--- src/rtl/peripheral_gpio_wb_if.sv ---
// Wishbone slave bus bundle for the GPIO block; signal names follow the slave's view (_i = into slave).
interface peripheral_gpio_wb_if #(
    parameter int unsigned WB_ADDR_WIDTH = 32,
    parameter int unsigned WB_DATA_WIDTH = 32
);
    logic                     wb_cyc_i;
    logic                     wb_stb_i;
    logic [WB_ADDR_WIDTH-1:0] wb_adr_i;
    logic [WB_DATA_WIDTH-1:0] wb_dat_i;
    logic [3:0]               wb_sel_i;
    logic                     wb_we_i;
    logic [WB_DATA_WIDTH-1:0] wb_dat_o;
    logic                     wb_ack_o;
    logic                     wb_err_o;

    modport master (
        output wb_cyc_i, wb_stb_i, wb_adr_i, wb_dat_i, wb_sel_i, wb_we_i,
        input  wb_dat_o, wb_ack_o, wb_err_o
    );

    modport slave (
        input  wb_cyc_i, wb_stb_i, wb_adr_i, wb_dat_i, wb_sel_i, wb_we_i,
        output wb_dat_o, wb_ack_o, wb_err_o
    );
endinterface

--- src/rtl/peripheral_gpio_wb.sv ---
// Wishbone-slave GPIO: per-pin out/oe/aux muxing, 2-flop synchronized inputs, edge-triggered interrupts.
module peripheral_gpio_wb #(
    parameter int unsigned WB_DATA_WIDTH = 32,
    parameter int unsigned WB_ADDR_WIDTH = 32,
    parameter int unsigned GPIO_WIDTH    = 32
) (
    input  logic                  wb_clk_i,
    input  logic                  wb_rst_i,
    peripheral_gpio_wb_if.slave   wb,
    output logic                  wb_inta_o,
    input  logic [GPIO_WIDTH-1:0] aux_i,
    input  logic [GPIO_WIDTH-1:0] ext_pad_i,
    output logic [GPIO_WIDTH-1:0] ext_pad_o,
    output logic [GPIO_WIDTH-1:0] ext_padoe_o
);

    typedef enum logic [2:0] {
        REG_IN    = 3'd0,
        REG_OUT   = 3'd1,
        REG_OE    = 3'd2,
        REG_INTE  = 3'd3,
        REG_PTRIG = 3'd4,
        REG_AUX   = 3'd5,
        REG_CTRL  = 3'd6,
        REG_INTS  = 3'd7
    } reg_sel_e;

    logic                     ack_q,   ack_d;
    logic [WB_DATA_WIDTH-1:0] dat_q,   dat_d;
    logic [GPIO_WIDTH-1:0]    out_q,   out_d;
    logic [GPIO_WIDTH-1:0]    oe_q,    oe_d;
    logic [GPIO_WIDTH-1:0]    inte_q,  inte_d;
    logic [GPIO_WIDTH-1:0]    ptrig_q, ptrig_d;
    logic [GPIO_WIDTH-1:0]    aux_q,   aux_d;
    logic [GPIO_WIDTH-1:0]    ints_q,  ints_d;
    logic                     ctrl_inte_q, ctrl_inte_d;
    logic                     inta_q,  inta_d;
    logic [GPIO_WIDTH-1:0]    sync1_q, sync1_d;
    logic [GPIO_WIDTH-1:0]    in_q,    in_d;
    logic [GPIO_WIDTH-1:0]    prev_q,  prev_d;

    reg_sel_e                 reg_sel;
    logic                     req;
    logic                     wr;
    logic [WB_DATA_WIDTH-1:0] sel_mask;
    logic [GPIO_WIDTH-1:0]    wmask;
    logic [GPIO_WIDTH-1:0]    wdat;
    logic [WB_DATA_WIDTH-1:0] rdata;
    logic [GPIO_WIDTH-1:0]    rise;
    logic [GPIO_WIDTH-1:0]    fall;
    logic [GPIO_WIDTH-1:0]    event_set;
    logic                     unused_adr;

    function automatic logic [GPIO_WIDTH-1:0] merge(
        input logic [GPIO_WIDTH-1:0] old_v,
        input logic [GPIO_WIDTH-1:0] new_v,
        input logic [GPIO_WIDTH-1:0] mask
    );
        return (old_v & ~mask) | (new_v & mask);
    endfunction

    assign reg_sel    = reg_sel_e'(wb.wb_adr_i[4:2]);
    assign unused_adr = ^{wb.wb_adr_i[WB_ADDR_WIDTH-1:5], wb.wb_adr_i[1:0]};

    // A request is only accepted when no ack is outstanding, giving one ack per two cycles back-to-back.
    assign req = wb.wb_cyc_i & wb.wb_stb_i & ~ack_q;
    assign wr  = req & wb.wb_we_i;

    always_comb begin
        sel_mask = '0;
        for (int unsigned b = 0; b < WB_DATA_WIDTH / 8; b++) begin
            sel_mask[8*b +: 8] = {8{wb.wb_sel_i[b]}};
        end
    end

    assign wmask = sel_mask[GPIO_WIDTH-1:0];
    assign wdat  = wb.wb_dat_i[GPIO_WIDTH-1:0];

    assign rise      = in_q & ~prev_q;
    assign fall      = ~in_q & prev_q;
    assign event_set = inte_q & ((ptrig_q & rise) | (~ptrig_q & fall));

    always_comb begin
        rdata = '0;
        case (reg_sel)
            REG_IN:    rdata[GPIO_WIDTH-1:0] = in_q;
            REG_OUT:   rdata[GPIO_WIDTH-1:0] = out_q;
            REG_OE:    rdata[GPIO_WIDTH-1:0] = oe_q;
            REG_INTE:  rdata[GPIO_WIDTH-1:0] = inte_q;
            REG_PTRIG: rdata[GPIO_WIDTH-1:0] = ptrig_q;
            REG_AUX:   rdata[GPIO_WIDTH-1:0] = aux_q;
            REG_CTRL:  rdata[1:0]            = {|ints_q, ctrl_inte_q};
            REG_INTS:  rdata[GPIO_WIDTH-1:0] = ints_q;
            default:   rdata                 = '0;
        endcase
    end

    always_comb begin
        ack_d       = req;
        dat_d       = req ? rdata : '0;
        out_d       = out_q;
        oe_d        = oe_q;
        inte_d      = inte_q;
        ptrig_d     = ptrig_q;
        aux_d       = aux_q;
        ctrl_inte_d = ctrl_inte_q;
        ints_d      = ints_q;
        sync1_d     = ext_pad_i;
        in_d        = sync1_q;
        prev_d      = in_q;
        inta_d      = ctrl_inte_q & (|ints_q);

        if (wr) begin
            case (reg_sel)
                REG_OUT:   out_d   = merge(out_q,   wdat, wmask);
                REG_OE:    oe_d    = merge(oe_q,    wdat, wmask);
                REG_INTE:  inte_d  = merge(inte_q,  wdat, wmask);
                REG_PTRIG: ptrig_d = merge(ptrig_q, wdat, wmask);
                REG_AUX:   aux_d   = merge(aux_q,   wdat, wmask);
                REG_CTRL:  if (wb.wb_sel_i[0]) ctrl_inte_d = wb.wb_dat_i[0];
                REG_INTS:  ints_d  = merge(ints_q,  wdat, wmask);
                default:   ;
            endcase
        end

        // Hardware events are OR-ed after the software write so a same-cycle set always wins.
        ints_d = ints_d | event_set;
    end

    always_ff @(posedge wb_clk_i or negedge wb_rst_i) begin
        if (!wb_rst_i) begin
            ack_q       <= 1'b0;
            dat_q       <= '0;
            out_q       <= '0;
            oe_q        <= '0;
            inte_q      <= '0;
            ptrig_q     <= '0;
            aux_q       <= '0;
            ints_q      <= '0;
            ctrl_inte_q <= 1'b0;
            inta_q      <= 1'b0;
            sync1_q     <= '0;
            in_q        <= '0;
            prev_q      <= '0;
        end else begin
            ack_q       <= ack_d;
            dat_q       <= dat_d;
            out_q       <= out_d;
            oe_q        <= oe_d;
            inte_q      <= inte_d;
            ptrig_q     <= ptrig_d;
            aux_q       <= aux_d;
            ints_q      <= ints_d;
            ctrl_inte_q <= ctrl_inte_d;
            inta_q      <= inta_d;
            sync1_q     <= sync1_d;
            in_q        <= in_d;
            prev_q      <= prev_d;
        end
    end

    assign wb.wb_ack_o = ack_q;
    assign wb.wb_dat_o = dat_q;
    assign wb.wb_err_o = 1'b0;
    assign wb_inta_o   = inta_q;
    assign ext_pad_o   = (aux_q & aux_i) | (~aux_q & out_q);
    assign ext_padoe_o = oe_q;

endmodule

--- src/flat_wrapper.sv ---
// flat-port wrapper written by rule: the top's interface ports become plain ports
module peripheral_gpio_wb_flat 
#(
    parameter int unsigned WB_DATA_WIDTH = 32,
    parameter int unsigned WB_ADDR_WIDTH = 32,
    parameter int unsigned GPIO_WIDTH    = 32
)
  (wb_clk_i, wb_rst_i, wb_inta_o, aux_i, ext_pad_i, ext_pad_o, ext_padoe_o, wb_wb_cyc_i, wb_wb_stb_i, wb_wb_adr_i, wb_wb_dat_i, wb_wb_sel_i, wb_wb_we_i, wb_wb_dat_o, wb_wb_ack_o, wb_wb_err_o);
  peripheral_gpio_wb_if #(.WB_ADDR_WIDTH(WB_ADDR_WIDTH), .WB_DATA_WIDTH(WB_DATA_WIDTH)) wb_i ();
  input  logic wb_clk_i;
  input  logic wb_rst_i;
  output logic wb_inta_o;
  input  logic [GPIO_WIDTH-1:0] aux_i;
  input  logic [GPIO_WIDTH-1:0] ext_pad_i;
  output logic [GPIO_WIDTH-1:0] ext_pad_o;
  output logic [GPIO_WIDTH-1:0] ext_padoe_o;
  input wire logic [$bits(wb_i.wb_cyc_i)-1:0] wb_wb_cyc_i;
  input wire logic [$bits(wb_i.wb_stb_i)-1:0] wb_wb_stb_i;
  input wire logic [$bits(wb_i.wb_adr_i)-1:0] wb_wb_adr_i;
  input wire logic [$bits(wb_i.wb_dat_i)-1:0] wb_wb_dat_i;
  input wire logic [$bits(wb_i.wb_sel_i)-1:0] wb_wb_sel_i;
  input wire logic [$bits(wb_i.wb_we_i)-1:0] wb_wb_we_i;
  output wire logic [$bits(wb_i.wb_dat_o)-1:0] wb_wb_dat_o;
  output wire logic [$bits(wb_i.wb_ack_o)-1:0] wb_wb_ack_o;
  output wire logic [$bits(wb_i.wb_err_o)-1:0] wb_wb_err_o;
  assign wb_i.wb_cyc_i = wb_wb_cyc_i;
  assign wb_i.wb_stb_i = wb_wb_stb_i;
  assign wb_i.wb_adr_i = wb_wb_adr_i;
  assign wb_i.wb_dat_i = wb_wb_dat_i;
  assign wb_i.wb_sel_i = wb_wb_sel_i;
  assign wb_i.wb_we_i = wb_wb_we_i;
  assign wb_wb_dat_o = wb_i.wb_dat_o;
  assign wb_wb_ack_o = wb_i.wb_ack_o;
  assign wb_wb_err_o = wb_i.wb_err_o;
  peripheral_gpio_wb #(.WB_DATA_WIDTH(WB_DATA_WIDTH), .WB_ADDR_WIDTH(WB_ADDR_WIDTH), .GPIO_WIDTH(GPIO_WIDTH)) u_core (.wb_clk_i(wb_clk_i), .wb_rst_i(wb_rst_i), .wb(wb_i), .wb_inta_o(wb_inta_o), .aux_i(aux_i), .ext_pad_i(ext_pad_i), .ext_pad_o(ext_pad_o), .ext_padoe_o(ext_padoe_o));
endmodule
--- config.mk ---
export PLATFORM = ihp-sg13g2
export DESIGN_NAME = peripheral_gpio_wb_flat
export DESIGN_NICKNAME = d
export VERILOG_FILES = /design/src/rtl/peripheral_gpio_wb_if.sv /design/src/rtl/peripheral_gpio_wb.sv /design/src/flat_wrapper.sv
export SDC_FILE = /design/constraint.sdc
export NUM_CORES = 1
export LEC_CHECK = 0
export ABC_CLOCK_PERIOD_IN_PS = 1500
export BUFFER_PORTS_ARGS = -buffer_cell sg13g2_buf_2
export CAP_MARGIN = 30
export CELL_PAD_IN_SITES_DETAIL_PLACEMENT = 1
export CELL_PAD_IN_SITES_GLOBAL_PLACEMENT = 1
export CORE_MARGIN = 22
export CORE_UTILIZATION = 25
export CTS_CLUSTER_DIAMETER = 60
export DETAILED_ROUTE_END_ITERATION = 8
export PLACE_DENSITY = 0.56
export SLEW_MARGIN = 20
export SYNTH_ARGS = -nofsm -noshare
export SYNTH_HDL_FRONTEND = slang
export SYNTH_SLANG_ARGS = --single-unit
export TNS_END_PERCENT = 1
--- constraint.sdc ---
create_clock -name wb_clk_i -period 1.5 [get_ports wb_clk_i]
set_clock_uncertainty 0.1 [all_clocks]
set_input_delay 0.225 -clock wb_clk_i [delete_from_list [all_inputs] [get_ports wb_clk_i]]
set_output_delay 0.225 -clock wb_clk_i [all_outputs]
set_load 0.05 [all_outputs]
--- ihp-sg13g2_excerpts/config.mk ---
# Excerpt of ihp-sg13g2/config.mk
# A value set with ?= is a default, which the design's own settings replace.
export DONT_USE_CELLS += \
sg13g2_lgcp_1 \
sg13g2_sighold \
sg13g2_slgcp_1 \
sg13g2_dfrbp_2
export MIN_ROUTING_LAYER    ?= Metal2
export MAX_ROUTING_LAYER    ?= Metal5
--- ihp-sg13g2_excerpts/tech.lef ---
# Excerpt of ihp-sg13g2/lef/sg13g2_tech.lef
LAYER Metal2
  TYPE ROUTING ;
  DIRECTION VERTICAL ;
  PITCH 0.48 ;
  WIDTH 0.20 ;
END Metal2
LAYER Metal3
  TYPE ROUTING ;
  DIRECTION HORIZONTAL ;
  PITCH 0.42 ;
  WIDTH 0.20 ;
END Metal3
LAYER Metal4
  TYPE ROUTING ;
  DIRECTION VERTICAL ;
  PITCH 0.48 ;
  WIDTH 0.20 ;
END Metal4
LAYER Metal5
  TYPE ROUTING ;
  DIRECTION HORIZONTAL ;
  PITCH 0.42 ;
  WIDTH 0.20 ;
END Metal5
# Excerpt of ihp-sg13g2/lef/sg13g2_stdcell.lef
SITE CoreSite
  CLASS CORE ;
  SIZE 0.48 BY 3.78 ;
END CoreSite
--- ihp-sg13g2_excerpts/setRC.tcl ---
# Excerpt of ihp-sg13g2/setRC.tcl
# Resistance in kohm and capacitance in pF, per um of wire. Final timing uses extracted values instead.
set_layer_rc -layer Metal2 -resistance 2.53519E-03 -capacitance 1.69121E-04
set_layer_rc -layer Metal3 -resistance 1.54329E-03 -capacitance 1.82832E-04
set_layer_rc -layer Metal4 -resistance 6.31424E-04 -capacitance 1.66454E-04
set_layer_rc -layer Metal5 -resistance 6.84051E-04 -capacitance 8.57431E-05
set_wire_rc -signal -resistance 2.07259E-03 -capacitance 1.73072E-04
set_wire_rc -clock -resistance 2.48603E-03 -capacitance 1.44812E-04
--- ihp-sg13g2_excerpts/cells.lib ---
/* Excerpt of the cell library that the flow read, with its values unchanged. Cells: for some kinds
   of gate, the type with the most total area after synthesis (run 1). Some cells of the worst setup
   path after layout (run 1) are included. Delay tables are given for some arcs of that path, cut to
   the rows and columns near its slews and loads. The other tables are samples, cut to their first
   index points. Other cells, attributes and tables are omitted. */
/* ihp-sg13g2/lib/sg13g2_stdcell_typ_1p20V_25C.lib */
library (sg13g2_stdcell_typ_1p20V_25C) {
  delay_model : table_lookup;
  capacitive_load_unit (1,pf);
  leakage_power_unit : "1pW";
  time_unit : "1ns";
  voltage_unit : "1V";
  nom_temperature : 25;
  nom_voltage : 1.2;
  operating_conditions (sg13g2_stdcell_typ_1p20V_25C) {
    process : 1;
    temperature : 25;
    voltage : 1.2;
  }
  lu_table_template (TIMING_DELAY_7x7ds1) {
    variable_1 : input_net_transition;
    variable_2 : total_output_net_capacitance;
  }
  power_lut_template (passive_POWER_7x1ds1) {
    variable_1 : input_transition_time;
  }
  cell (sg13g2_a22oi_1) {
    area : 10.8486;
    cell_leakage_power : 138.865;
    pin (Y) {
      direction : "output";
      function : "!((A1*A2)+(B1*B2))";
      max_capacitance : 0.3;
    }
    pin (A1) {
      direction : "input";
      capacitance : 0.00310361;
      rise_capacitance : 0.00308057;
      fall_capacitance : 0.00312665;
    }
    pin (A2) {
      direction : "input";
      capacitance : 0.00309569;
      rise_capacitance : 0.00314706;
      fall_capacitance : 0.00304433;
    }
    pin (B1) {
      direction : "input";
      capacitance : 0.00303787;
      rise_capacitance : 0.00317505;
      fall_capacitance : 0.0029007;
    }
    pin (B2) {
      direction : "input";
      capacitance : 0.00301539;
      rise_capacitance : 0.00307879;
      fall_capacitance : 0.002952;
    }
  }
  cell (sg13g2_buf_1) {
    area : 7.2576;
    pin (X) {
      direction : "output";
      function : "A";
      max_capacitance : 0.3;
      timing () {
        related_pin : "A";
        timing_sense : positive_unate;
        timing_type : combinational;
        cell_fall (TIMING_DELAY_7x7ds1) {
          index_1 ("0.0186, 0.0966");
          index_2 ("0.001, 0.0234");
          values ( \
            "0.0526983, 0.107891", \
            "0.0854813, 0.142136" \
          );
        }
      }
    }
    pin (A) {
      direction : "input";
      capacitance : 0.00226339;
      rise_capacitance : 0.00229273;
      fall_capacitance : 0.00223405;
    }
  }
  cell (sg13g2_dfrbpq_1) {
    area : 48.9888;
    cell_leakage_power : 510.516;
    pin (Q) {
      direction : "output";
      function : "IQ";
      max_capacitance : 0.3;
      timing () {
        related_pin : "CLK";
        timing_sense : non_unate;
        timing_type : rising_edge;
        cell_fall (TIMING_DELAY_7x7ds1) {
          index_1 ("0.0186, 0.0966");
          index_2 ("0.001, 0.0234");
          values ( \
            "0.154285, 0.209118", \
            "0.191894, 0.246853" \
          );
        }
      }
    }
    pin (CLK) {
      direction : "input";
      capacitance : 0.00276968;
      rise_capacitance : 0.00296935;
      fall_capacitance : 0.00253673;
      internal_power () {
        rise_power (passive_POWER_7x1ds1) {
          index_1 ("0.0186, 0.0966");
          values ( \
            "0.0110468, 0.0106605" \
          );
        }
      }
    }
    pin (D) {
      direction : "input";
      capacitance : 0.00141962;
      rise_capacitance : 0.00140953;
      fall_capacitance : 0.00142972;
    }
    pin (RESET_B) {
      direction : "input";
      capacitance : 0.00508666;
      rise_capacitance : 0.00509659;
      fall_capacitance : 0.00507838;
    }
    ff (IQ,IQN) {
      clear : "RESET_B'";
      clocked_on : "CLK";
      next_state : "D";
    }
  }
  cell (sg13g2_mux2_1) {
    area : 18.144;
    cell_leakage_power : 246.339;
    pin (X) {
      direction : "output";
      function : "(!S*A0)+(S*A1)";
      max_capacitance : 0.3;
    }
    pin (A0) {
      direction : "input";
      capacitance : 0.00278055;
      rise_capacitance : 0.00282301;
      fall_capacitance : 0.00273808;
    }
    pin (A1) {
      direction : "input";
      capacitance : 0.00288461;
      rise_capacitance : 0.0029269;
      fall_capacitance : 0.00284232;
    }
    pin (S) {
      direction : "input";
      capacitance : 0.00505031;
      rise_capacitance : 0.00509659;
      fall_capacitance : 0.00500403;
    }
  }
  cell (sg13g2_nand2b_1) {
    area : 9.072;
    cell_leakage_power : 128.618;
    pin (Y) {
      direction : "output";
      function : "!(!A_N*B)";
      max_capacitance : 0.3;
    }
    pin (A_N) {
      direction : "input";
      capacitance : 0.00224218;
      rise_capacitance : 0.0022721;
      fall_capacitance : 0.00221226;
    }
    pin (B) {
      direction : "input";
      capacitance : 0.00302537;
      rise_capacitance : 0.00314371;
      fall_capacitance : 0.00290704;
    }
  }
  cell (sg13g2_nand3b_1) {
    area : 12.7008;
    pin (Y) {
      direction : "output";
      function : "!(!A_N*B*C)";
      max_capacitance : 0.3;
      timing () {
        related_pin : "A_N";
        timing_sense : positive_unate;
        timing_type : combinational;
        cell_fall (TIMING_DELAY_7x7ds1) {
          index_1 ("0.0186, 0.0966, 0.174");
          index_2 ("0.001, 0.0234");
          values ( \
            "0.0761481, 0.214057", \
            "0.107709, 0.245637", \
            "0.127132, 0.265134" \
          );
        }
      }
    }
    pin (A_N) {
      direction : "input";
      capacitance : 0.00222256;
      rise_capacitance : 0.00225252;
      fall_capacitance : 0.00219259;
    }
    pin (B) {
      direction : "input";
      capacitance : 0.00297309;
      rise_capacitance : 0.00307879;
      fall_capacitance : 0.00286738;
    }
    pin (C) {
      direction : "input";
      capacitance : 0.00298984;
      rise_capacitance : 0.00311115;
      fall_capacitance : 0.00286853;
    }
  }
  cell (sg13g2_or2_1) {
    area : 9.072;
    pin (X) {
      direction : "output";
      function : "(A+B)";
      max_capacitance : 0.3;
      timing () {
        related_pin : "A";
        timing_sense : positive_unate;
        timing_type : combinational;
        cell_fall (TIMING_DELAY_7x7ds1) {
          index_1 ("0.0186, 0.0966, 0.174");
          index_2 ("0.001, 0.0234");
          values ( \
            "0.0927283, 0.157376", \
            "0.122088, 0.187558", \
            "0.142595, 0.209748" \
          );
        }
      }
    }
    pin (A) {
      direction : "input";
      capacitance : 0.00246875;
      rise_capacitance : 0.0024593;
      fall_capacitance : 0.00247819;
    }
    pin (B) {
      direction : "input";
      capacitance : 0.00229712;
      rise_capacitance : 0.00234896;
      fall_capacitance : 0.00224527;
    }
  }
}
# Yosys cells after proc, flatten, opt, wreduce, memory -nomap -nowiden
# Cells that the tools add are included.
# word_totals
ff_bits	323
input_bits	137
output_inout_bits	99
word_cells	66
# op_classes
eq_ne	7
mux	5
bitwise_logic	33
reduce_logical	8
# op_table
operator	n
AND 32 bit	14
OR 32 bit	9
case mux 30 bit (7 select lines)	1
inverter 32 bit	5
two-way mux 32 bit	3
OR reduction 32 bit	1
case mux 2 bit (8 select lines)	1
equality test 3 bit, second input constant	4
AND reduction 2 bit	5
equality test 3 x 2 -> 1 bit, second input constant	2
AND 1 bit	4
equality test 3 x 1 -> 1 bit, second input constant	1
zero test 3 bit	1
AND reduction 3 bit	1
inverter 1 bit	1

# Longest topological paths before layout
# Gate-level depths: netlist (run 1).
# depth
ltp_word	6
mapped_depth	8

# Worst setup path after synthesis (run 1)
# OpenSTA, ideal clock, no wires.
# synth_timing
path_type	reg-to-reg
from	register u_core.ack_q, in the netlist u_core.wb.wb_ack_o
to	register u_core.oe_q[31], in the netlist u_core.ext_padoe_o[31]
setup_time_ps	124
t_arrival_ps	1052
required_ps	1276
setup_slack_ps	224
path_stages_with_launch	8
path_buffers	3
period_less_slack_ps	1276
path_cell_list	dfrbpq_1 > nand3b_1 > buf_4 > or2_1 > buf_1 > nor2_1 > buf_2 > mux2_1
# synth_via
elab_chain_len	4
# synth_rtl
item	line_no	rtl
start, declared	peripheral_gpio_wb.sv:28	logic ack_q, ack_d;
start signal, assigned	peripheral_gpio_wb.sv:146	ack_q <= ack_d;
inverter 1 bit	peripheral_gpio_wb.sv:66	assign req = wb.wb_cyc_i & wb.wb_stb_i & ~ack_q;
AND 1 bit	peripheral_gpio_wb.sv:66	
AND 1 bit	peripheral_gpio_wb.sv:67	assign wr = req & wb.wb_we_i;
AND reduction 2 bit (no source line)	n/a	
end signal, assigned	peripheral_gpio_wb.sv:135	oe_q <= '0;
end signal, assigned	peripheral_gpio_wb.sv:149	oe_q <= oe_d;
end, declared	peripheral_gpio_wb.sv:31	logic [GPIO_WIDTH-1:0] oe_q, oe_d;
# No other way between the ends.
# A chain may end at the register's enable or synchronous reset.

# Worst setup path in the final report (run 1)
# layout_timing
from	register u_core.ack_q, in the netlist u_core.wb.wb_ack_o
to	register u_core.out_q[29]
# layout_via
elab_chain_len	4
# layout_rtl
item	line_no	rtl
inverter 1 bit	peripheral_gpio_wb.sv:66	
AND 1 bit	peripheral_gpio_wb.sv:66	
AND 1 bit	peripheral_gpio_wb.sv:67	
AND reduction 2 bit (no source line)	n/a	
end signal, assigned	peripheral_gpio_wb.sv:148	out_q <= out_d;
end, declared	peripheral_gpio_wb.sv:30	logic [GPIO_WIDTH-1:0] out_q, out_d;
# No other way between the ends.

# Cells and area after synthesis (run 1), for the excerpt's cell types
# synth_cells_by_type
lib_cell	n	area_um2
dfrbpq_1	323	15823.4
mux2_1	234	4245.7
a22oi_1	62	672.6
nand2b_1	63	571.5
buf_1	48	348.4
or2_1	14	127.0
nand3b_1	5	63.5
other types (25)	411	4129.6
total	1160	25981.7

# Slew, load and delay along the final worst setup path (run 1)
# With extracted wires. A load is pins plus wire; the timer also models wire resistance, so a delay can differ from the table's value at that load.
# layout_launch
path_type	reg-to-reg
launch_clock_arrival_ns	0.2850
# layout_arcs
lib_cell	arc	edges	input_wire_delay_ns	in_slew_ns	fanout	load_cap_pF	cell_delay_ns	t_out_ns
dfrbpq_1	CLK to Q	rise to fall	0.0000	0.0238	2	0.0102	0.1791	0.4641
nand3b_1	A_N to Y	fall to fall	0.0002	0.0397	1	0.0129	0.1576	0.6219
buf_8	A to X	fall to fall	0.0002	0.1278	8	0.0680	0.1328	0.7549
buf_1	A to X	fall to fall	0.0038	0.0438	4	0.0157	0.0998	0.8586
or2_1	A to X	fall to fall	0.0001	0.0573	5	0.0194	0.1606	1.0193
nor2_1	B to Y	fall to rise	0.0001	0.0768	1	0.0100	0.1094	1.1288
buf_8	A to X	rise to rise	0.0001	0.1122	8	0.1009	0.1366	1.2655
mux2_1	S to X	rise to fall	0.0052	0.0650	1	0.0033	0.1652	1.4359
# layout_capture
t_arrival_ns	1.4359
required_ns	1.5643
setup_slack_ns	0.1284

==> results of run 1 <==
[layout make-up]
class | count | area (um2)
Inverter | 22 | 122
Sequential cell | 323 | 15800
Clock inverter | 20 | 134
Clock buffer | 73 | 3220
Fill cell | 6940 | 70600
Tie cell | 1 | 7.26
Multi-Input combinational cell | 717 | 9050
Timing Repair Buffer | 418 | 4480
[report_power, final]
group / internal [uW] / switching, uW
combinational: 1050 / 1240
sequential: 12600 / 481
clock: 6920 / 3050
total: 20600 / 4770
[routing by layer]
layer,routed length [um],track usage (%)
Metal2,35500,15.4
Metal3,32800,11.4
Metal4,208,0
Metal5,0,0
[final timing paths]
check | slack, ns | depth (start not counted) | endpoint | startpoint
worst min register to register | 0.09 | 0 | u_core.in_q[13]$_DFF_PN0_ | u_core.in_d[13]$_DFF_PN0_
max in group asynchronous | 0.57 | 5 | u_core.ptrig_q[31]$_DFFE_PN0P_ | wb_rst_i
min in group asynchronous | 0.12 | 1 | u_core.in_d[5]$_DFF_PN0_ | wb_rst_i
worst min-delay path | 0.08 | 2 | u_core.ext_padoe_o[15]$_DFFE_PN0P_ | wb_wb_dat_i[15]
worst max-delay path | 0.13 | 7 | u_core.out_q[29]$_DFFE_PN0P_ | u_core.wb.wb_ack_o$_DFF_PN0_
worst max register to register | 0.13 | 7 | u_core.out_q[29]$_DFFE_PN0P_ | u_core.wb.wb_ack_o$_DFF_PN0_
[worst max-delay path, stage by stage, from the launching register on]
cell	delay (ns)
dfrbpq_1	0.18
nand3b_1	0.16
buf_8	0.13
buf_1	0.10
or2_1	0.16
nor2_1	0.11
buf_8	0.14
mux2_1	0.17
[metrics by stage]
step                      cell area (um2)  TNS [ns]
final                               32800         0
after floorplan                     26000         0
after global placement              29000   -0.0326
after detailed placement            29000   -0.0597
after CTS                           32800         0
after global routing                32800         0
[cells by family (layout without fill, tap and decap cells)]
| group | count (synthesis) | after routing | synth area share (%) |
|---|---|---|---|
| mux | 243 | 243 | 17.7 |
| other cells | 1 | 1 | 0.0279 |
| simple gates | 338 | 338 | 11.5 |
| flops | 323 | 323 | 60.9 |
| buf+inv | 119 | 533 | 4.25 |
| compound gates | 136 | 136 | 5.70 |
[cells in the final DEF, fill, tap and decap left out, types with 41 or more instances in the layout]
cell and count:
dfrbpq_1 323, buf_1 79, a22oi_1 62, nand2b_1 63
buf_8 41, mux2_1 234, nand2_1 60, buf_2 258
buf_16 69, nor2_1 62
[registers in the layout, summed over array words and instances, names as in the netlist]
register	flops
u_core.wb.wb_dat_o	32
u_core.in_d	32
u_core.ctrl_inte_q	1
u_core.in_q	32
u_core.wb.wb_ack_o	1
u_core.aux_q	32
u_core.out_q	32
u_core.ext_padoe_o	32
u_core.inte_q	32
u_core.wb_inta_o	1
u_core.ints_q	32
u_core.prev_q	32
u_core.ptrig_q	32
==> results_dict.tcl, run 1 <==
set metrics [dict create \
    synth.distinct_cells 32 \
    grt_max_degree 9 \
    final_cells 1574 \
    ctsHoldBuffers 32 \
    path_class "reg -> reg" \
    cts_setup_buffers 0 \
    synth_top_area_share_pct 60.9 \
    place_inst 1449 \
    finalWirelength_um 68400 \
    grt_pass1_vias 11216 \
    netlist_area_um2 26000 \
    cts_made_buffers 58 \
    first_pass_iters 4 \
    dieArea_um2 134000 \
    leakagePower_uw 4.57 \
    syn_inst 1160 \
    rows 85 \
    synth_warnings 1 \
    pre_cts_ws_ns -0.0532 \
    drv_fanout 0 \
    h-tree-depth 3 \
    fin_crit_sh_pct 91.4 \
    max-cap-violations 0 \
    drtIter0Drc 368 \
    syn_nets 1297 \
    cts_tree "done" \
    drive_gt1_share_pct 25.5 \
    final_core_util_pct 31.7 \
    clockBufferDepth 3 \
    yosys.area.top_type "dfrbpq_1" \
    drtAntennaViolNets 0 \
    gp_congestion 0.512 \
    clk_latency_ns 0.28 \
    clk_pin_slew_ns 0.02 \
    io_pins 236 \
    arrival_ns 1.44 \
    cp-start-kind "flop" \
    fin_crit_ns 1.37 \
    grt_antenna_before_repair 0 \
    die_h_um 366 \
    setup_violations 0 \
    yosysSeqAreaShare_pct 60.9 \
    ys_top_cells_by_area "dfrbpq_1, mux2_1, a22oi_1" \
    ctsResizeCount 0 \
    end_kind "flop" \
    hold_ws_ns 0.0756 \
    routedWlPerCell_um 43.5 \
    vias 9874 \
    routed_via_density 6.27 \
    finalMaxSlewViolations 0 \
    gr-total-overflow 0 \
    nWellTaps 0 \
    pwr_density_cell_nw_per_um2 772 \
    finalHoldViolCount 0 \
    diodes 0 \
    initial_core_util_pct 25.1 \
    grt_pass1_wl_um 97500 \
    cts.sinks 323 \
    yosys_most_used_dff "dfrbpq_1" \
    synth.avg_cell_area_um2 22.4 \
    rsz0062_at_grt "no" \
    core_area_um2 103000 \
    area_growth_pct 26.4 \
    slew_headroom_pct 88.2 \
    drc 0 \
    cp.required_ns 1.56 \
    port_buffers 205 \
    yosys-top-cells-count "dfrbpq_1, mux2_1, nand2b_1" \
    hpwlAfterDp_um 52800 \
    fmaxAchievable_mhz 729 \
    status "complete, no violations" \
    nNetsFinal 1678 \
    power_uw 25300 \
    grtUsageTotal_pct 6.63 \
    ir_drop_mv 17.2 \
    synth_seq_cells 323 \
    cts_root_buffer "buf_16" \
    max_slew.worst_pin.slew_ns 0.295 \
    yosysMostFrequentCell "dfrbpq_1" \
    cp_max_fo 8 \
    die_w_um 366 \
    hold_class "in -> reg" \
    fin_ws_ns 0.128 \
]
No activity file was read; power rests on OpenSTA's default activity.
==> inputs of run 2 (changes only) <==
Settings changed: GPL_TIMING_DRIVEN from default to 0.
==> run 2 against run 1 <==
Against the previous run: the flow now finishes with violations (setup timing); critical path depth is 1 higher; clock-buffer cell count shrank 12; highest routed layer is now Metal5; flip-flop and latch count unchanged; final cell count shrank 2.2%; first-iteration DRC count is 27% higher; design area decreased by 1.1%; combinational power grew 4%; largest cell class unchanged; register-to-register slack got worse by 0.16 ns; via count increased by 3.1%; hold slack gained 0.012 ns; sequential share of layout area rose by 0.56 points; total power decreased by 4.5%.
==> results_dict.tcl, run 2 (synthesized netlist as in run 1, its figures left out) <==
set metrics [dict create \
    regArea_um2 15800 \
    leakagePower_uw 4.59 \
    arrival_ns 1.60 \
    power_switching_uw 4670 \
    layout_common_cells "dfrbpq_1, mux2_1, buf_2" \
    finalMaxSlewViolations 0 \
    die_w_um 366 \
    final_common_cell "dfrbpq_1" \
    fmaxAchievable_mhz 654 \
    die_h_um 366 \
    cp-start-kind "flop" \
    max-cap-violations 0 \
    path_class "reg -> reg" \
    drive_gt1_share_pct 24.3 \
    clk_pin_slew_ns 0.02 \
    area_growth_pct 25.0 \
    status "complete, but fails checks" \
    finalHoldViolCount 0 \
    end_kind "flop" \
    holdPathEnd "u_core.in_q[30]$_DFF_PN0_" \
    final.setup.tns_ns -0.0499 \
    hold_depth 0 \
    routed_via_density 6.62 \
    clk_latency_ns 0.28 \
    nNetsFinal 1659 \
    grtUsageTotal_pct 7.45 \
    slew_headroom_pct 84.3 \
    fin_crit_sh_pct 102 \
    grt_pass1_vias 11294 \
    p_sw_share_pct 19.3 \
    pre_cts_ws_ns -1.02 \
    p_int_uw 19500 \
    cts_root_buffer "buf_16" \
    finalWirelength_um 77600 \
    gp_congestion 0.511 \
    drtIter0Drc 467 \
    final_core_util_pct 31.4 \
    clockBufferDepth 3 \
    p_clk_share_pct 36.2 \
    cts_made_buffers 54 \
    fin_crit_ns 1.53 \
    cp.required_ns 1.57 \
    cts.sinks 323 \
    rows 85 \
    port_buffers 171 \
    combPwrFrac_pct 9.8 \
    routedWlPerCell_um 50.4 \
    violations "setup timing" \
    h-tree-depth 3 \
    grt_max_degree 9 \
    multi_input_comb_area_um2 9170 \
    drtAntennaViolNets 0 \
    hold_class "reg -> reg" \
    pwr_density_cell_nw_per_um2 746 \
    timing.rr.end "u_core.ints_q[28]$_DFF_PN0_" \
    worstHoldStart "u_core.in_d[30]$_DFF_PN0_" \
    first_pass_iters 4 \
    r2r_cells 8 \
    p_seq_share_pct 54.0 \
    ir_drop_mv 19.4 \
    io_pins 236 \
    hpwlAfterDp_um 59400 \
    num-fill-cells 6929 \
    grt_antenna_before_repair 1 \
    r2r_start "u_core.wb.wb_ack_o$_DFF_PN0_" \
    gr-total-overflow 0 \
    max_slew.worst_pin.slew_ns 0.394 \
    rsz0062_at_grt "yes" \
    diodes 0 \
    initial_core_util_pct 25.1 \
    reg2reg_setup_slack_ns -0.03 \
    vias 10184 \
    nWellTaps 0 \
    drc 0 \
    setup_violations 4 \
    crit_start "u_core.wb.wb_ack_o$_DFF_PN0_" \
    dieArea_um2 134000 \
    drv_fanout 0 \
    core_area_um2 103000 \
    fin_ws_ns -0.0284 \
    cts_tree "done" \
    cp_max_fo 7 \
    grt_pass1_wl_um 106000 \
]
-- run 2: changes by cell type in the layout (fill, tap and decap cells not counted), moves of 10 or more --
| cell | change |
|---|---|
| buf_1 | +29 |
| buf_2 | -60 |
| buf_4 | +10 |
| nor2_1 | -21 |
| nor2_2 | +21 |
-- run 2: worst max-delay path, stage by stage (launching register included) --
cell,delay (ns)
dfrbpq_2,0.18
nand3b_1,0.24
buf_4,0.17
buf_16,0.08
buf_16,0.08
nor3_2,0.18
buf_8,0.13
mux2_1,0.15
a21o_1,0.10
-- run 2: cell type report --
cell class,count,area share (%)
Timing Repair Buffer,310,10.0
Tie cell,1,0.0224
Inverter,22,0.374
Clock inverter,12,0.229
Multi-Input combinational cell,717,28.2
Clock buffer,61,8.45
Sequential cell,323,48.7
Buffer,93,3.89
-- run 2: power by group through the flow --
| stage | Clock (uW) | Combinational, uW | Sequential [uW] |
|---|---|---|---|
| 6_report | 8760 | 2370 | 13100 |
| 5_1_grt | 9100 | 2560 | 13200 |
| 4_1_cts | 8790 | 2390 | 13100 |
| 3_5_place_dp | 0 | 2290 | 13200 |
| 3_3_place_gp | 0 | 2190 | 13300 |
| 2_1_floorplan | 0 | 1240 | 13200 |
-- run 2: metal layers --
metal   part of all wire, %  wire (um)  GRT usage [%]  vias to the layer above
Metal1                    -          -              -                     5086
Metal2                   51      39400           17.2                     4990
Metal3                   48      37000           12.9                      106
Metal4                  1.6       1230         0.0636                        2
Metal5                0.018         14              0                        -
-- run 2: what timing repair did --
item | CTS | global route
setup buffers | 9 | 6
pin swaps | 8 | 12
hold buffers | 32 | 0
hold endpoints to repair | 32 | 0
endpoints found under the setup margin | 174 | 208
gates resized for setup | 94 | 53
-- run 2: how the worst max path moves through the flow --
| stage | endpoint | slack [ns] | cells past startpoint |
|---|---|---|---|
| CTS | u_core.ints_q[12]$_DFF_PN0_ | -0.03 | 7 |
| global placement | u_core.aux_q[18]$_DFFE_PN0P_ | -3.21 | 1 |
| global route | u_core.ints_q[28]$_DFF_PN0_ | -0.08 | 8 |
| floorplan | u_core.ext_padoe_o[31]$_DFFE_PN0P_ | 0.22 | 7 |
| finish | u_core.ints_q[28]$_DFF_PN0_ | -0.03 | 8 |
| detailed placement | u_core.wb.wb_dat_o[0]$_DFF_PN0_ | -1.02 | 10 |
-- run 2: metrics by stage --
stage	total power [uW]	area (um2)	hold slack, ns	instances
floorplan	14400	26000	0.0836	1160
global placement	15500	27500	0.0852	1331
detailed placement	15400	28200	0.0850	1423
CTS	24300	32100	0.0596	1536
global route	24800	32500	0.0614	1539
finish	24200	32500	0.0874	1539
==> inputs of run 3 (changes only) <==
Settings changed: CORE_ASPECT_RATIO from default to 1.75, GPL_ROUTABILITY_DRIVEN from default to 0.
==> run 3 against run 2 <==
Against the previous run: the run still ends with setup timing unresolved; first-iteration DRC count up 14%; non-clock buffer count down 5; sequential share of layout area up 0.96 points; register-to-register slack about the same; core utilization down 0.48 points; fmax up 0.37%; combinational power about the same; final cell count down 0.91%; via count up 2.4%; largest power group unchanged.
==> results_dict.tcl, run 3 (synthesized netlist as in run 1, its figures left out) <==
set metrics [dict create \
    fin_ws_ns -0.0229 \
    hold_class "reg -> reg" \
    final_core_util_pct 30.9 \
    cp_max_fo 8 \
    final.setup.tns_ns -0.0629 \
    drtIter0Drc 532 \
    vias 10429 \
    pwr_density_cell_nw_per_um2 750 \
    rsz0062_at_grt "yes" \
    routed_via_density 6.84 \
    cts.sinks 323 \
    pre_cts_ws_ns -1.08 \
    max_slew.worst_pin.slew_ns 0.609 \
    grt_pass1_wl_um 107000 \
    power_switching_uw 4600 \
    layout_common_cells "dfrbpq_1, mux2_1, buf_2" \
    die_w_um 288 \
    status "complete, but fails checks" \
    gr-total-overflow 0 \
    path_class "reg -> reg" \
    core_area_um2 103000 \
    area_growth_pct 22.5 \
    combPwrFrac_pct 9.9 \
    die_h_um 470 \
    routedWlPerCell_um 51.5 \
    cts_tree "done" \
    drtAntennaViolNets 0 \
    grtUsageTotal_pct 7.55 \
    grt_pass1_vias 11293 \
    finalHoldViolCount 0 \
    p_clk_share_pct 35.3 \
    violations "setup timing" \
    cts_made_buffers 51 \
    finalWirelength_um 78600 \
    setup_violations 6 \
    p_int_uw 19300 \
    p_sw_share_pct 19.3 \
    clk_latency_ns 0.28 \
    nWellTaps 0 \
    ir_drop_mv 11.2 \
    io_pins 236 \
    p_seq_share_pct 54.8 \
    grt_max_degree 9 \
    num-fill-cells 6941 \
    leakagePower_uw 4.59 \
    rows 112 \
    cp.required_ns 1.56 \
    cts_root_buffer "buf_16" \
    dieArea_um2 135000 \
    clockBufferDepth 3 \
    port_buffers 171 \
    hpwlAfterDp_um 61000 \
    clk_pin_slew_ns 0.03 \
    end_kind "flop" \
    fmaxAchievable_mhz 657 \
    initial_core_util_pct 25.2 \
    fin_crit_ns 1.52 \
    drive_gt1_share_pct 22.1 \
    cp-start-kind "flop" \
    first_pass_iters 5 \
    finalMaxSlewViolations 0 \
    nNetsFinal 1651 \
    diodes 0 \
    slew_headroom_pct 75.7 \
    arrival_ns 1.58 \
    h-tree-depth 3 \
    fin_crit_sh_pct 102 \
    power_uw 23900 \
    final_common_cell "dfrbpq_1" \
    drc 0 \
    max-cap-violations 0 \
    drv_fanout 0 \
    grt_antenna_before_repair 0 \
]
[run 3: cell type report]
type / instances / area (um2) / share of cell area (%)
Buffer: 96 / 1050 / 3.29
Clock buffer: 58 / 2630 / 8.26
Clock inverter: 6 / 36.3 / 0.114
Inverter: 22 / 123 / 0.388
Multi-Input combinational cell: 717 / 9060 / 28.5
Sequential cell: 323 / 15800 / 49.7
Tie cell: 1 / 7.26 / 0.0228
Timing Repair Buffer: 302 / 3110 / 9.76
[run 3: repair_timing]
action                                 4_1_cts  5_1_grt
gates resized for setup                     56       31
hold buffers                                32        0
setup buffers                                6        0
pin swaps                                    8        3
endpoints found under the hold margin       32        0
setup endpoints to repair                   86      112
[run 3: critical path, stage by stage (launching register included)]
cell	delay [ns]
dfrbpq_1	0.18
nand3b_1	0.19
buf_4	0.15
buf_8	0.10
nor3_2	0.28
buf_8	0.17
buf_16	0.08
nand2b_1	0.07
nand3_1	0.07
[run 3: worst paths after layout]
kind	start	endpoint	slack, ns	depth (start not counted)
max	u_core.wb.wb_ack_o$_DFF_PN0_	u_core.ints_q[14]$_DFF_PN0_	-0.02	8
min	u_core.in_d[0]$_DFF_PN0_	u_core.in_q[0]$_DFF_PN0_	0.09	0
max reg2reg	u_core.wb.wb_ack_o$_DFF_PN0_	u_core.ints_q[14]$_DFF_PN0_	-0.02	8
min reg2reg	u_core.in_d[0]$_DFF_PN0_	u_core.in_q[0]$_DFF_PN0_	0.09	0
max in group asynchronous	wb_rst_i	u_core.ints_q[3]$_DFF_PN0_	0.14	6
min in group asynchronous	wb_rst_i	u_core.ints_q[18]$_DFF_PN0_	0.35	3
[run 3: through the flow]
step / hold slack [ns] / area [um2] / cells
2_1_floorplan: 0.0836 / 26000 / 1160
6_report: 0.0906 / 31800 / 1525
4_1_cts: 0.0570 / 31700 / 1525
5_1_grt: 0.0517 / 31800 / 1525
3_5_place_dp: 0.0848 / 28200 / 1424
3_3_place_gp: 0.0851 / 27500 / 1331
[run 3: per-layer routing]
metal / track usage (%) / share of wire [%] / up-vias / routed length [um]
Metal3: 11.3 / 42 / 138 / 33200
Metal1: - / - / 5083 / -
Metal5: 0 / 0 / - / 0
Metal4: 0.176 / 1.8 / 0 / 1450
Metal2: 19.5 / 56 / 5208 / 44000
[run 3: power by group through the flow]
| stage | Sequential [uW] | Combinational [uW] | Clock (uW) |
|---|---|---|---|
| after floorplan | 13200 | 1240 | 0 |
| after global placement | 13300 | 2190 | 0 |
| after detailed placement | 13200 | 2290 | 0 |
| after CTS | 13100 | 2380 | 8510 |
| after global routing | 13200 | 2530 | 8820 |
| final | 13100 | 2350 | 8440 |
